--- config.mk ---
export PLATFORM = ihp-sg13g2
export DESIGN_NAME = fuel_refill_controller
export DESIGN_NICKNAME = d
export VERILOG_FILES = /design/src/rtl/fuel_refill_controller.sv
export SDC_FILE = /design/constraint.sdc
export NUM_CORES = 1
export LEC_CHECK = 0
export BUFFER_PORTS_ARGS = -buffer_cell sg13g2_buf_2
export CAP_MARGIN = 15
export CORE_MARGIN = 20
export CORE_UTILIZATION = 57
export CTS_BUF_LIST = sg13g2_buf_8
export DETAILED_ROUTE_END_ITERATION = 12
export PLACE_DENSITY = 0.82
export SLEW_MARGIN = 20
export SYNTH_ARGS = -nofsm -noshare
export SYNTH_HDL_FRONTEND = slang
export SYNTH_SLANG_ARGS = --single-unit
--- constraint.sdc ---
create_clock -name clk -period 1.3 [get_ports clk]
set_input_delay 0.065 -clock clk [delete_from_list [all_inputs] [get_ports clk]]
set_output_delay 0.065 -clock clk [all_outputs]
set_load 0.02 [all_outputs]
--- src/rtl/fuel_refill_controller.sv ---
// fuel_refill_controller: pumps a refill one litre at a time and clips delivery at tank capacity
module fuel_refill_controller #(
  parameter int TANK_CAP     = 31,
  parameter int PULSE_CYCLES = 4
) (
  input  logic       clk,
  input  logic       reset,
  input  logic       start,
  input  logic [4:0] req_litres,
  input  logic       abort,
  input  logic [4:0] tank_level_in,
  output logic       busy,
  output logic       pump_on,
  output logic       litre_pulse,
  output logic [4:0] tank_level,
  output logic [4:0] delivered,
  output logic       done,
  output logic       clipped
);
  localparam int CW = PULSE_CYCLES > 1 ? $clog2(PULSE_CYCLES) : 1;
  localparam logic [CW-1:0] RELOAD = CW'(PULSE_CYCLES - 1);
  localparam logic [4:0] CAP = 5'(TANK_CAP);
  localparam logic [1:0] IDLE = 2'd0, PUMP = 2'd1, DONE = 2'd2;
  logic [1:0] state;
  logic [CW-1:0] cnt;
  logic [4:0] remaining, room, target;
  // free capacity and the clipped delivery target for a new request
  always_comb begin
    room = tank_level_in >= CAP ? 5'd0 : CAP - tank_level_in;
    target = req_litres > room ? room : req_litres;
  end
  assign busy = state != IDLE;
  assign pump_on = state == PUMP;
  assign done = state == DONE;
  // refill sequencing: accept request, count pump cycles per litre, finish or abort
  always_ff @(posedge clk or posedge reset) begin
    if (reset) begin
      state <= IDLE;
      cnt <= '0;
      remaining <= '0;
      tank_level <= '0;
      delivered <= '0;
      clipped <= 1'b0;
      litre_pulse <= 1'b0;
    end else begin
      litre_pulse <= 1'b0;
      case (state)
        IDLE: if (start) begin
          tank_level <= tank_level_in;
          delivered <= '0;
          clipped <= req_litres > room;
          remaining <= target;
          cnt <= RELOAD;
          state <= target == 5'd0 ? DONE : PUMP;
        end
        PUMP: if (cnt == '0) begin
          litre_pulse <= 1'b1;
          tank_level <= tank_level + 5'd1;
          delivered <= delivered + 5'd1;
          remaining <= remaining - 5'd1;
          cnt <= RELOAD;
          if (remaining == 5'd1 || abort) state <= DONE;
        end else begin
          cnt <= cnt - 1'b1;
          if (abort) state <= DONE;
        end
        default: state <= IDLE;
      endcase
    end
  end
endmodule

--- ihp-sg13g2_excerpts/config.mk ---
# From ihp-sg13g2/config.mk (excerpt)
# The design's config.mk overrides what is set with ?=.
export DONT_USE_CELLS += \
sg13g2_lgcp_1 \
sg13g2_sighold \
sg13g2_slgcp_1 \
sg13g2_dfrbp_2
export IO_PLACER_V ?= Metal2
export IO_PLACER_H ?= Metal3
export CORE_MARGIN ?= 17.5
export PLACE_DENSITY ?= 0.65
export MIN_ROUTING_LAYER    ?= Metal2
export MAX_ROUTING_LAYER    ?= Metal5
--- ihp-sg13g2_excerpts/tech.lef ---
# From ihp-sg13g2/lef/sg13g2_tech.lef (excerpt)
LAYER Metal1
  TYPE ROUTING ;
  DIRECTION HORIZONTAL ;
  PITCH 0.42 ;
  WIDTH 0.16 ;
END Metal1
LAYER Metal2
  TYPE ROUTING ;
  DIRECTION VERTICAL ;
  PITCH 0.48 ;
  WIDTH 0.20 ;
END Metal2
LAYER Metal3
  TYPE ROUTING ;
  DIRECTION HORIZONTAL ;
  PITCH 0.42 ;
  WIDTH 0.20 ;
END Metal3
LAYER Metal4
  TYPE ROUTING ;
  DIRECTION VERTICAL ;
  PITCH 0.48 ;
  WIDTH 0.20 ;
END Metal4
LAYER Metal5
  TYPE ROUTING ;
  DIRECTION HORIZONTAL ;
  PITCH 0.42 ;
  WIDTH 0.20 ;
END Metal5
# From ihp-sg13g2/lef/sg13g2_stdcell.lef (excerpt)
SITE CoreSite
  CLASS CORE ;
  SIZE 0.48 BY 3.78 ;
END CoreSite
--- ihp-sg13g2_excerpts/setRC.tcl ---
# From ihp-sg13g2/setRC.tcl (excerpt)
# Resistance in kohm and capacitance in pF, per um of wire. Final timing uses extracted values instead.
set_layer_rc -layer Metal2 -resistance 2.53519E-03 -capacitance 1.69121E-04
set_layer_rc -layer Metal3 -resistance 1.54329E-03 -capacitance 1.82832E-04
set_layer_rc -layer Metal4 -resistance 6.31424E-04 -capacitance 1.66454E-04
set_layer_rc -layer Metal5 -resistance 6.84051E-04 -capacitance 8.57431E-05
set_wire_rc -signal -resistance 2.07259E-03 -capacitance 1.73072E-04
set_wire_rc -clock -resistance 2.48603E-03 -capacitance 1.44812E-04
--- ihp-sg13g2_excerpts/cells.lib ---
/* An excerpt, not the whole library; the values are those that the flow read. It holds, for a
   selection of cell families, the type with the most total area after synthesis of the first run.
   It also covers part of the worst setup path after layout of the first run. Delay tables are given
   for some arcs of that path, cut to the rows and columns near its slews and loads. Of an arc's
   conditions, only those that set its delay on the path are kept. Further tables are examples, with
   their first few index points only. Other cells, attributes and tables are omitted. */
/* ihp-sg13g2/lib/sg13g2_stdcell_typ_1p20V_25C.lib */
library (sg13g2_stdcell_typ_1p20V_25C) {
  delay_model : table_lookup;
  capacitive_load_unit (1,pf);
  leakage_power_unit : "1pW";
  time_unit : "1ns";
  voltage_unit : "1V";
  nom_temperature : 25;
  nom_voltage : 1.2;
  operating_conditions (sg13g2_stdcell_typ_1p20V_25C) {
    process : 1;
    temperature : 25;
    voltage : 1.2;
  }
  power_lut_template (POWER_7x7ds1) {
    variable_1 : input_transition_time;
    variable_2 : total_output_net_capacitance;
  }
  lu_table_template (TIMING_DELAY_7x7ds1) {
    variable_1 : input_net_transition;
    variable_2 : total_output_net_capacitance;
  }
  power_lut_template (passive_POWER_7x1ds1) {
    variable_1 : input_transition_time;
  }
  cell (sg13g2_a21o_1) {
    area : 12.7008;
    pin (X) {
      direction : "output";
      function : "((A1*A2)+B1)";
      max_capacitance : 0.3;
      timing () {
        related_pin : "B1";
        timing_sense : positive_unate;
        timing_type : combinational;
        when : "(A1 * !A2)";
        cell_fall (TIMING_DELAY_7x7ds1) {
          index_1 ("0.0966, 0.174");
          index_2 ("0.001, 0.0234");
          values ( \
            "0.12255, 0.187535", \
            "0.146158, 0.212662" \
          );
        }
      }
    }
    pin (A1) {
      direction : "input";
      capacitance : 0.00271758;
    }
    pin (A2) {
      direction : "input";
      capacitance : 0.00280734;
    }
    pin (B1) {
      direction : "input";
      capacitance : 0.00263163;
    }
  }
  cell (sg13g2_a21oi_1) {
    area : 9.072;
    cell_leakage_power : 114.477;
    pin (Y) {
      direction : "output";
      function : "!((A1*A2)+B1)";
      max_capacitance : 0.3;
    }
    pin (A1) {
      direction : "input";
      capacitance : 0.00301392;
    }
    pin (A2) {
      direction : "input";
      capacitance : 0.00304949;
    }
    pin (B1) {
      direction : "input";
      capacitance : 0.00287829;
    }
  }
  cell (sg13g2_dfrbpq_1) {
    area : 48.9888;
    cell_leakage_power : 510.516;
    pin (Q) {
      direction : "output";
      function : "IQ";
      max_capacitance : 0.3;
    }
    pin (CLK) {
      direction : "input";
      capacitance : 0.00276968;
      internal_power () {
        rise_power (passive_POWER_7x1ds1) {
          index_1 ("0.0186, 0.0966, 0.174");
          values ( \
            "0.0110468, 0.0106605, 0.0106869" \
          );
        }
      }
    }
    pin (D) {
      direction : "input";
      capacitance : 0.00141962;
    }
    pin (RESET_B) {
      direction : "input";
      capacitance : 0.00508666;
    }
    ff (IQ,IQN) {
      clear : "RESET_B'";
      clocked_on : "CLK";
      next_state : "D";
    }
  }
  cell (sg13g2_nand4_1) {
    area : 10.8864;
    pin (Y) {
      direction : "output";
      function : "!(A*B*C*D)";
      max_capacitance : 0.3;
      timing () {
        related_pin : "B";
        timing_sense : negative_unate;
        timing_type : combinational;
        cell_fall (TIMING_DELAY_7x7ds1) {
          index_1 ("0.0186, 0.0966, 0.174");
          index_2 ("0.001, 0.0234");
          values ( \
            "0.0712232, 0.249198", \
            "0.0971045, 0.281225", \
            "0.115536, 0.311595" \
          );
        }
      }
    }
    pin (A) {
      direction : "input";
      capacitance : 0.00287103;
    }
    pin (B) {
      direction : "input";
      capacitance : 0.00301034;
    }
    pin (C) {
      direction : "input";
      capacitance : 0.00302907;
    }
    pin (D) {
      direction : "input";
      capacitance : 0.00299934;
    }
  }
  cell (sg13g2_nor2_1) {
    area : 7.2576;
    cell_leakage_power : 82.9235;
    pin (Y) {
      direction : "output";
      function : "!(A+B)";
      max_capacitance : 0.3;
    }
    pin (A) {
      direction : "input";
      capacitance : 0.00304068;
    }
    pin (B) {
      direction : "input";
      capacitance : 0.00291906;
    }
  }
  cell (sg13g2_nor2b_2) {
    area : 12.7008;
    pin (Y) {
      direction : "output";
      function : "!(A+!B_N)";
      max_capacitance : 0.6;
      timing () {
        related_pin : "B_N";
        timing_sense : positive_unate;
        timing_type : combinational;
        cell_rise (TIMING_DELAY_7x7ds1) {
          index_1 ("0.0186, 0.0966");
          index_2 ("0.001, 0.0468");
          values ( \
            "0.0785573, 0.213982", \
            "0.116584, 0.252127" \
          );
        }
      }
    }
    pin (A) {
      direction : "input";
      capacitance : 0.00567165;
    }
    pin (B_N) {
      direction : "input";
      capacitance : 0.00268047;
    }
  }
  cell (sg13g2_o21ai_1) {
    area : 9.072;
    cell_leakage_power : 126.64;
    pin (Y) {
      direction : "output";
      function : "!((A1+A2)*B1)";
      max_capacitance : 0.3;
      timing () {
        related_pin : "A1";
        timing_sense : negative_unate;
        timing_type : combinational;
        cell_rise (TIMING_DELAY_7x7ds1) {
          index_1 ("0.0186, 0.0966, 0.174");
          index_2 ("0.001, 0.0234");
          values ( \
            "0.0668415, 0.223627", \
            "0.0953483, 0.256032", \
            "0.113884, 0.283765" \
          );
        }
      }
      internal_power () {
        related_pin : "B1";
        rise_power (POWER_7x7ds1) {
          index_1 ("0.0186, 0.0966, 0.174");
          index_2 ("0.001, 0.0234, 0.039");
          values ( \
            "0.00172614, 0.00224959, 0.00224182", \
            "0.00156982, 0.00200902, 0.00204874", \
            "0.00172095, 0.00186158, 0.00200056" \
          );
        }
      }
    }
    pin (A1) {
      direction : "input";
      capacitance : 0.00337155;
    }
    pin (A2) {
      direction : "input";
      capacitance : 0.0033406;
    }
    pin (B1) {
      direction : "input";
      capacitance : 0.00320963;
    }
  }
  cell (sg13g2_or3_2) {
    area : 14.5152;
    pin (X) {
      direction : "output";
      function : "(A+B+C)";
      max_capacitance : 0.6;
      timing () {
        related_pin : "A";
        timing_sense : positive_unate;
        timing_type : combinational;
        cell_rise (TIMING_DELAY_7x7ds1) {
          index_1 ("0.0186, 0.0966");
          index_2 ("0.001, 0.0468");
          values ( \
            "0.0744687, 0.148126", \
            "0.118245, 0.192609" \
          );
        }
      }
    }
    pin (A) {
      direction : "input";
      capacitance : 0.00258569;
    }
    pin (B) {
      direction : "input";
      capacitance : 0.00252154;
    }
    pin (C) {
      direction : "input";
      capacitance : 0.00239671;
    }
  }
  cell (sg13g2_xor2_1) {
    area : 14.5152;
    cell_leakage_power : 184.817;
    pin (X) {
      direction : "output";
      function : "(A^B)";
      max_capacitance : 0.3;
    }
    pin (A) {
      direction : "input";
      capacitance : 0.00574527;
    }
    pin (B) {
      direction : "input";
      capacitance : 0.00513561;
    }
  }
}
; ---- Cells and area after synthesis of the first run, for the excerpt's cell types
[synth_cell_usage]
columns = lib_cell, count, area_um2
row1 = dfrbpq_1, 21, 1028.8
row2 = o21ai_1, 27, 244.9
row3 = a21oi_1, 13, 117.9
row4 = xor2_1, 8, 116.1
row5 = nor2_1, 14, 101.6
row6 = a21o_1, 5, 63.5
row7 = nand4_1, 4, 43.5
row8 = or3_2, 1, 14.5
row9 = nor2b_2, 1, 12.7
row10 = types not in the excerpt (21), 78, 734.5
row11 = total, 172, 2478.2

; ---- Slew, load and delay along the final worst setup path of the first run
; Extracted parasitics: loads include the wires, and delays are computed at the effective capacitance, not at the whole load.
[layout_launch]
path_kind = flip-flop to flip-flop
launch_clk_at_ns = 0.1403
[layout_arcs]
columns = lib_cell, pins, edges, input_wire_delay_ns, input_slew_ns, load_cap_pF, arc_delay_ns
row1 = dfrbpq_2, CLK->Q, rise->fall, 0.0000, 0.0277, 0.0121, 0.1862
row2 = or4_1, A->X, fall->fall, 0.0002, 0.0319, 0.0100, 0.2258
row3 = nor4_2, D->Y, fall->rise, 0.0002, 0.0629, 0.0034, 0.0909
row4 = or3_2, A->X, rise->rise, 0.0000, 0.0948, 0.0113, 0.1339
row5 = nor2b_2, B_N->Y, rise->rise, 0.0001, 0.0389, 0.0046, 0.0992
row6 = nand4_1, B->Y, rise->fall, 0.0000, 0.0418, 0.0077, 0.1328
row7 = a21o_1, B1->X, fall->fall, 0.0000, 0.1231, 0.0050, 0.1425
row8 = o21ai_1, A1->Y, fall->rise, 0.0000, 0.0342, 0.0028, 0.0855
[layout_capture]
arrival_ns = 1.2377
required_time_ns = 1.3119
setup_slack_ns = 0.0742

==> results of run 1 <==
[Yosys cell counts]
cell      count  area, um2
nand3_1       5       45.4
or4_1         1       14.5
and3_1        1       12.7
nor2_1       14        102
xor2_1        8        116
nand2b_1      1       9.07
nor2b_2       1       12.7
mux2_1        4       72.6
or2_1         4       36.3
a22oi_1       8       86.8
nand2_1      11       79.8
a21o_1        5       63.5
nor3_1        7       63.5
buf_1         3       21.8
nand2_2       1       10.9
nor2_2        1       10.9
or3_2         1       14.5
nor3_2        1       16.3
nor2b_1       6       54.4
a21oi_1      13        118
o21ai_1      27        245
nor4_2        1       21.8
buf_2         1       9.07
and2_1        1       9.07
nand2b_2      1       14.5
a21oi_2       1       14.5
inv_1        16       87.1
a221oi_1      3       43.5
dfrbpq_1     21       1030
nand4_1       4       43.5
[power groups by stage]
stage / sequential, uW / combinational (uW) / clock [uW]
2_1_floorplan: 1390 / 535 / 0
3_3_place_gp: 1360 / 828 / 0
3_5_place_dp: 1380 / 868 / 0
4_1_cts: 1370 / 875 / 469
5_1_grt: 1410 / 969 / 496
6_report: 1380 / 876 / 468
[sequential cells by signal, indices dropped and copies added, names as in the netlist]
name,flops
remaining,5
delivered,5
tank_level,5
litre_pulse,1
cnt,2
state,2
clipped,1
[through the flow]
| step | setup TNS [ps] | total power [uW] | cell area, um2 |
|---|---|---|---|
| after floorplan | 0 | 1920 | 2480 |
| after global placement | 0 | 2190 | 2770 |
| after detailed placement | 0 | 2240 | 2770 |
| after CTS | 0 | 2710 | 2900 |
| after global routing | -20.5 | 2870 | 2920 |
| final | 0 | 2730 | 2920 |
[kinds of logic after synthesis]
logic type                after synthesis  synth area share, %
and+or+nand+nor                        62                 23.1
AOI/OAI and AO/OA                      57                 23.1
DFF                                    21                 41.5
buffers and inverters                  20                 4.76
xor gates and xnor gates                8                 4.69
muxes                                   4                 2.93
[worst paths after layout]
kind,start,endpoint,slack (ps),cells after the start
setup / recovery,remaining[2],state[1],70,7
hold / removal,reset,delivered[0],190,2
setup reg to reg,remaining[2],state[1],70,7
hold reg to reg,tank_level[2],tank_level[2],300,2
max in group asynchronous,reset,state[1],810,3
min in group clk,abort,state[1],220,4
[routing by layer]
layer / track usage (%) / vias to the layer above / routed length [um]
Metal5: 0 / - / 0
Metal4: 0.0442 / 0 / 200
Metal3: 9.45 / 47 / 2090
Metal2: 19.5 / 644 / 2960
Metal1: - / 708 / -
[worst register-to-register path: stages, from the launching register on]
cell	delay [ps]
dfrbpq_2	190
or4_1	230
nor4_2	90
or3_2	130
nor2b_2	100
nand4_1	130
a21o_1	140
o21ai_1	90
[area by class of cell]
| cell class | count | share of cell area [%] |
|---|---|---|
| multi-input cells | 131 | 45.6 |
| flip-flops and latches | 21 | 35.4 |
| clock inverters | 3 | 0.560 |
| clock buffers | 5 | 4.04 |
| repair buffers | 38 | 11.3 |
| inverters | 16 | 2.99 |
[what timing repair did]
item | 4_1_cts | 5_1_grt
setup endpoints to repair | 0 | 1
endpoints found under the hold margin | 0 | 0
gates resized for setup | 0 | 3
setup buffers | 0 | 1
==> metrics.csv, run 1 <==
stage,metric,value,unit
status,outcome,finished clean,
route,final WL,5250,um
route,DRT Pass-1 Iters,4,
synthesis,Syn Nets,186,
timing,clk_skew,2.63,ps
flow_run,Max-Cap Viols,0,
timing,max-fanout violation count,0,
floorplan,Die Ht,106,um
floorplan,starting density of the core,62.3,%
floorplan,Die W,106,um
timing,RSZ-0062 raised after global routing,true,
synthesis,sequential area share after synthesis,41.5,%
critical_path,CP bufs+invs,0,
layout,area of the multi-input gates,1330,um2
timing,fin crit share,94.3,%
synthesis,Seq cells post-synth,21,
power,Clk pwr share,17.2,%
min_path,Hold Crit Class,input pin to asynchronous set/reset pin,
layout,Ant. Diodes,0,
timing,hold slack,195,ps
power,switch share,31.8,%
timing,fmax,0.816,GHz
layout,"commonest non-fill, non-tap cell in the layout",buf_2,
synthesis,yosys warns,1,
placement,dpl cells,205,
critical_path,crit end category,flip-flop,
timing,fin. max-slew vios,0,
clock_network,H-tree lvl count,2,
critical_path,WP data arrival,1240,ps
layout,share of post-route cells with drive strength above 1,21.5,%
layout,fin util,73.4,%
floorplan,die area,11200,um2
floorplan,IO Pins,29,
critical_path,CP cell instances,"or4_1, nor4_2, or3_2, nor2b_2, nand4_1, a21o_1, o21ai_1",
route,wire length per cell,24.6,um
critical_path,Critical Path Max Stage Delay,230,ps
power,leakage power,0.0813,uW
power,Reg power frac,50.7,%
clock_network,TritonCTS Buffers,5,
power,Int Power,1860,uW
layout,fin cells,214,
route,post-route ant nets,0,
grt,antenna violations before repair,0,
critical_path,CP Max Fanout,3,
power,P_sw,868,uW
synthesis,synth unique cells,30,
critical_path,kind of critical path,flip-flop to flip-flop,
clock_network,"CTS clk-pin slew, worst paths",30,ps
timing,max_slew headroom,89.0,%
timing,final worst slack,74.2,ps
synthesis,Syn Inst Count,172,
floorplan,FP Rows,16,
clock_network,clock buffer depth,2,
route,total number of vias,1399,
timing,final hold violations,0,
synthesis,Syn Std Cell Area,2480,um2
floorplan,Tapcell Cnt,0,
synthesis,Avg Inst Size Synth,14.4,um2
placement,pre-CTS WS,60.8,ps
timing,fin crit period,1230,ps
placement,Placer Congestion,0.518,
layout,area growth from synthesis to layout,17.7,%
power,combinational share of power,32.1,%
timing,final setup violation count,0,
clock_network,CTS tree,done,
route,Post-route DRC,0,
critical_path,Critical Path RT,1310,ps
power,Peak VDD IR,7.11,mV
clock_network,clock latency on the worst-skew pair,140,ps
clock_network,clock sinks,21,
layout,FILL cells,202,
grt,largest net degree at the start of global routing,9,
clock_network,clk root buf,buf_8,
timing,Worst Tran Pin Value,276,ps
placement,input/output buffers,28,
route,first-iteration detailed-routing DRC count,97,
grt,GR Util All Layers,6.91,%
layout,most frequent cells in the layout,"buf_2, o21ai_1, inv_1",
critical_path,Crit path max-delay family,simple AND/OR/NAND/NOR gates,
critical_path,startpoint types,flip-flop,
grt,first-pass GRT wire length,8470,um
clock_network,"Hold-fix buffers, CTS",0,
critical_path,Slowest cell on crit path,or4_1,
route,vias per cell,6.54,
grt,GRT overflow,0,
layout,final net count,227,
layout,Seq. cell area,1030,um2
floorplan,Placeable Area,3980,um2
power,power per cell area,934,nW/um2
grt,number of global-route vias before repair,1342,
placement,HPWL Detailed,4090,um
Power figures use the tool's default switching activity.
==> run 2: changes to the inputs <==
--- a/config.mk
+++ b/config.mk
@@ -5,13 +5,14 @@
 export SDC_FILE = /design/constraint.sdc
 export NUM_CORES = 1
 export LEC_CHECK = 0
+export ABC_CLOCK_PERIOD_IN_PS = 1300
 export BUFFER_PORTS_ARGS = -buffer_cell sg13g2_buf_2
 export CAP_MARGIN = 15
 export CORE_MARGIN = 20
-export CORE_UTILIZATION = 57
+export CORE_UTILIZATION = 55
 export CTS_BUF_LIST = sg13g2_buf_8
 export DETAILED_ROUTE_END_ITERATION = 12
-export PLACE_DENSITY = 0.82
+export PLACE_DENSITY = 0.79
 export SLEW_MARGIN = 20
 export SYNTH_ARGS = -nofsm -noshare
 export SYNTH_HDL_FRONTEND = slang
==> run 2 against run 1 <==
Register-to-register slack about the same. Maximum frequency decreased by 0.73%. Clock power decreased by 1%. Sequential power about the same. Utilization decreased by 5.6 points. Cell count decreased by 0.47%. Via count decreased by 4.0%. Clock skew decreased by 0.88 ps. Combinational power decreased by 2.5%. Sequential cell count unchanged. Non-clock buffer count decreased by 1. Total power decreased by 1.5%.
==> metrics.csv, run 2 (same netlist as run 1, synthesis figures left out) <==
stage,metric,value,unit
power,leakage power,0.103,uW
timing,fmax,0.810,GHz
timing,max_slew headroom,90.3,%
placement,Placer Congestion,0.519,
route,first-iteration detailed-routing DRC count,123,
timing,fin crit period,1230,ps
clock_network,clock latency on the worst-skew pair,140,ps
clock_network,clk root buf,buf_8,
critical_path,CP Launch Point,cnt[1],
clock_network,"CTS clk-pin slew, worst paths",30,ps
layout,area growth from synthesis to layout,17.1,%
layout,share of post-route cells with drive strength above 1,19.7,%
placement,pre-CTS WS,78.8,ps
power,combinational share of power,31.8,%
route,Post-route DRC,0,
power,switch share,31.2,%
clock_network,Post CTS Setup Buffer Count,0,
layout,most frequent cells in the layout,"buf_2, o21ai_1, dfrbpq_1",
clock_network,clock sinks,21,
grt,largest net degree at the start of global routing,9,
layout,final net count,226,
route,wire length per cell,22.8,um
power,Int Power,1850,uW
clock_network,"Hold-fix buffers, CTS",0,
layout,"commonest non-fill, non-tap cell in the layout",buf_2,
grt,GR Util All Layers,6.33,%
critical_path,CP Max Fanout,4,
clock_network,CTS tree,done,
flow_run,Max-Cap Viols,0,
clock_network,clock buffer depth,2,
floorplan,FP Rows,17,
timing,final hold violations,0,
clock_network,TritonCTS Buffers,5,
timing,total negative slack,0,ps
placement,input/output buffers,28,
route,vias per cell,6.31,
timing,final worst slack,65.2,ps
power,P_sw,838,uW
critical_path,worst r2r src,cnt[1],
route,post-route ant nets,0,
critical_path,Critical Path RT,1310,ps
timing,RSZ-0062 raised after global routing,false,
layout,fin cells,213,
placement,dpl cells,205,
power,Peak VDD IR,6.03,mV
grt,antenna violations before repair,0,
min_path,hold path startpoint,abort,
floorplan,Placeable Area,4290,um2
floorplan,Die Ht,107,um
layout,Ant. Diodes,0,
route,total number of vias,1343,
timing,max-fanout violation count,0,
power,power per cell area,925,nW/um2
status,outcome,finished clean,
floorplan,Die W,107,um
critical_path,startpoint types,flip-flop,
timing,fin. max-slew vios,0,
floorplan,IO Pins,29,
critical_path,kind of critical path,flip-flop to flip-flop,
grt,first-pass GRT wire length,7810,um
grt,number of global-route vias before repair,1248,
route,final WL,4870,um
critical_path,WP data arrival,1250,ps
layout,Regs by FF count,"delivered: 5 flops, remaining: 5 flops, tank_level: 5 flops",
power,Clk pwr share,17.2,%
timing,clk_skew,1.75,ps
placement,HPWL Detailed,3820,um
clock_network,Post-CTS Resized,0,
route,DRT Pass-1 Iters,4,
timing,Worst Tran Pin Value,244,ps
clock_network,H-tree lvl count,2,
critical_path,crit end category,flip-flop,
min_path,Hold Crit Class,input pin to flip-flop,
timing,fin crit share,95.0,%
floorplan,die area,11500,um2
grt,GRT overflow,0,
floorplan,starting density of the core,57.8,%
timing,final setup violation count,0,
floorplan,Tapcell Cnt,0,
power,Reg power frac,51.0,%
## run 2: path summary, 6_finish.rpt
path | endpoint | slack [ps] | depth (start not counted)
max | state[1] | 70 | 7
max reg2reg | state[1] | 70 | 7
min | state[0] | 180 | 3
min in group asynchronous | tank_level[1] | 250 | 2
min reg2reg | clipped | 290 | 2
max in group asynchronous | clipped | 750 | 3
## run 2: through the flow
step / total power [uW] / hold slack, ps / cell area, um2 / util [%]
global route: 2830 / 183 / 2900 / 67.7
finish: 2690 / 179 / 2900 / 67.7
floorplan: 1920 / 226 / 2480 / -
CTS: 2700 / 178 / 2900 / 67.7
detailed placement: 2230 / 278 / 2770 / 64.6
global placement: 2190 / 278 / 2770 / 64.6
## run 2: layer usage
| metal | vias up | GRT usage, % | wire length [um] |
|---|---|---|---|
| Metal1 | 705 | - | - |
| Metal2 | 603 | 17.8 | 2690 |
| Metal3 | 35 | 8.72 | 2000 |
| Metal4 | 0 | 0 | 178 |
| Metal5 | - | 0 | 0 |
## run 2: critical path, stage by stage (launching register included)
cell,delay (ps)
dfrbpq_1,200
or4_1,220
nor4_2,100
or3_2,130
nor2b_2,100
nand4_1,140
a21o_1,140
o21ai_1,80
## run 2: power groups by stage
| stage | combinational [uW] | sequential [uW] | clock [uW] |
|---|---|---|---|
| floorplan | 535 | 1390 | 0 |
| global placement | 827 | 1360 | 0 |
| detailed placement | 852 | 1380 | 0 |
| CTS | 862 | 1370 | 471 |
| global route | 950 | 1390 | 494 |
| finish | 854 | 1370 | 461 |
## run 2: layout make-up
| cell class | instances | area [um2] |
|---|---|---|
| Fill cell | 222 | 1380 |
| Multi-Input combinational cell | 131 | 1330 |
| Sequential cell | 21 | 1030 |
| Timing Repair Buffer | 37 | 321 |
| Clock buffer | 5 | 118 |
| Inverter | 16 | 87.1 |
| Clock inverter | 3 | 16.3 |
==> run 3: changes to the inputs <==
--- a/config.mk
+++ b/config.mk
@@ -5,6 +5,7 @@
 export SDC_FILE = /design/constraint.sdc
 export NUM_CORES = 1
 export LEC_CHECK = 0
+export ABC_AREA = 1
 export ABC_CLOCK_PERIOD_IN_PS = 1300
 export BUFFER_PORTS_ARGS = -buffer_cell sg13g2_buf_2
 export CAP_MARGIN = 15
@@ -12,7 +13,7 @@
 export CORE_UTILIZATION = 55
 export CTS_BUF_LIST = sg13g2_buf_8
 export DETAILED_ROUTE_END_ITERATION = 12
-export PLACE_DENSITY = 0.79
+export PLACE_DENSITY = 0.8
 export SLEW_MARGIN = 20
 export SYNTH_ARGS = -nofsm -noshare
 export SYNTH_HDL_FRONTEND = slang
==> run 3 against run 2 <==
Via count is 6.5% lower. Worst setup slack better by 73 ps. Clock-buffer cell count stayed put. Highest routed layer unchanged. Clock skew hardly changed. Non-clock buffer count is 2 lower. Routed wire length is 0.74% lower. Total power is 4.3% higher. Cell area is 6.2% lower. Critical endpoint is now tank_level[3]. Clock power is 0.9% higher. Combinational power is 14% higher.
==> metrics.csv, run 3 <==
stage,metric,value,unit
synthesis,Syn Std Cell Area,2310,um2
floorplan,Die Ht,105,um
timing,hold slack,130,ps
power,total power,2800,uW
power,leakage power,0.0879,uW
min_path,hold path depth,3,
synthesis,most common cell in the netlist,nand2_1,
power,power per cell area,1030,nW/um2
layout,most frequent cells in the layout,"inv_1, nand2_1, buf_2",
floorplan,Die W,105,um
route,DRT Pass-1 Iters,4,
timing,max_slew headroom,90.9,%
floorplan,Tapcell Cnt,0,
critical_path,Critical Path RT,1310,ps
critical_path,Critical Path Max Stage Delay,210,ps
timing,clk_skew,2.09,ps
clock_network,CTS tree,done,
synthesis,Syn Inst Count,173,
clock_network,clock sinks,21,
synthesis,Synth top cells by count,"nand2_1, inv_1, dfrbpq_1",
synthesis,Seq cells post-synth,21,
floorplan,Placeable Area,3890,um2
critical_path,critical path depth,8,
grt,number of global-route vias before repair,1280,
placement,Placer Congestion,0.486,
layout,Regs by FF count,"delivered: 5 flops, remaining: 5 flops, tank_level: 5 flops",
timing,final setup violation count,0,
clock_network,"Hold-fix buffers, CTS",0,
timing,fin crit share,89.4,%
min_path,hold path startpoint,tank_level_in[0],
layout,area growth from synthesis to layout,18.1,%
layout,fin util,70.0,%
placement,dpl cells,205,
clock_network,clock buffer depth,2,
floorplan,FP Rows,16,
clock_network,"CTS clk-pin slew, worst paths",30,ps
grt,GR Util All Layers,6.68,%
grt,GRT overflow,0,
synthesis,synth unique cells,23,
timing,fin crit period,1160,ps
clock_network,TritonCTS Buffers,5,
placement,input/output buffers,28,
clock_network,Post CTS Setup Buffer Count,0,
clock_network,clk root buf,buf_8,
grt,first-pass GRT wire length,8010,um
critical_path,kind of critical path,flip-flop to flip-flop,
timing,final hold violations,0,
critical_path,CP Launch Point,state[0],
critical_path,CP Max Fanout,7,
critical_path,Slowest cell on crit path,dfrbpq_1,
route,Post-route DRC,0,
critical_path,worst r2r path cells,8,
layout,final net count,226,
route,total number of vias,1256,
synthesis,Avg Inst Size Synth,13.3,um2
clock_network,Post-CTS Resized,0,
clock_network,H-tree lvl count,2,
synthesis,yosys warns,1,
synthesis,Syn Nets,187,
timing,total negative slack,0,ps
critical_path,WP data arrival,1170,ps
layout,"commonest non-fill, non-tap cell in the layout",inv_1,
critical_path,Crit path max-delay family,buffers and inverters,
critical_path,worst r2r src,state[0],
status,outcome,finished clean,
grt,antenna violations before repair,0,
min_path,Hold Crit Class,input pin to flip-flop,
synthesis,most area-hungry cell type in the Yosys netlist,dfrbpq_1,
timing,RSZ-0062 raised after global routing,false,
critical_path,CP bufs+invs,5,
layout,share of post-route cells with drive strength above 1,28.6,%
timing,fmax,0.860,GHz
power,Peak VDD IR,5.53,mV
floorplan,die area,11000,um2
flow_run,Max-Cap Viols,0,
synthesis,Synth area leaders,"dfrbpq_1, nand2_1, inv_1, nand2_2, a21oi_1",
clock_network,clock latency on the worst-skew pair,140,ps
synthesis,sequential area share after synthesis,44.6,%
timing,max-fanout violation count,0,
critical_path,crit end category,flip-flop,
synthesis,most used flip-flop cell after synthesis,dfrbpq_1,
route,wire length per cell,22.7,um
floorplan,IO Pins,29,
critical_path,FF-to-FF setup slack,140,ps
placement,HPWL Detailed,4010,um
floorplan,starting density of the core,59.3,%
synthesis,Synth top area share,44.6,%
timing,Worst Tran Pin Value,228,ps
route,vias per cell,5.90,
layout,fin cells,213,
grt,largest net degree at the start of global routing,9,
route,final WL,4830,um
route,first-iteration detailed-routing DRC count,129,
layout,Ant. Diodes,0,
route,post-route ant nets,0,
critical_path,startpoint types,flip-flop,
critical_path,CP cell instances,"inv_4, nor2_2, buf_1, inv_1, buf_1, o21ai_1, inv_1, a22oi_1",
timing,fin. max-slew vios,0,
## run 3: cell type report
type | instances | area (um2)
multi-input combinational | 116 | 1060
clock inverter | 3 | 16.3
fill | 198 | 1170
inverter | 33 | 194
clock buffer | 5 | 118
sequential | 21 | 1030
timing repair buffer | 35 | 305
## run 3: path summary, 6_finish.rpt
kind | to
setup reg to reg | tank_level[3]
min in group asynchronous | clipped
hold reg to reg | clipped
hold / removal | tank_level[0]
max in group asynchronous | remaining[0]
setup / recovery | tank_level[3]
## run 3: through the flow
stage	setup WS, ps	instance area, um2
2_1_floorplan	202	2310
5_1_grt	23.5	2720
6_report	138	2720
3_3_place_gp	129	2590
3_5_place_dp	85.2	2590
4_1_cts	133	2720
## run 3: worst reg2reg max path, stage delays in order, from the launching register on
cell and delay (ps):
dfrbpq_1 210, inv_4 50, nor2_2 60, buf_1 150, inv_1 150, buf_1 130, o21ai_1 160, inv_1 60
a22oi_1 70
## run 3: routing by layer
metal	routed length, um	vias to the layer above	global-route usage, %
Metal5	0	-	0
Metal2	2760	560	18.8
Metal1	-	645	-
Metal4	256	0	0.316
Metal3	1820	51	8.97
## run 3: power breakdown
| group | internal (uW) | total, uW | switching, uW |
|---|---|---|---|
| Combinational | 343 | 976 | 633 |
| Clock | 290 | 465 | 174 |
| Sequential | 1240 | 1360 | 123 |
| Total | 1870 | 2800 | 931 |
## run 3: logic make-up after synthesis
group	count (synthesis)	share of synthesized area (%)
xor+xnor	3	1.89
buf+inv	36	9.36
compound gates	30	12.7
flops	21	44.6
simple gates	83	31.5
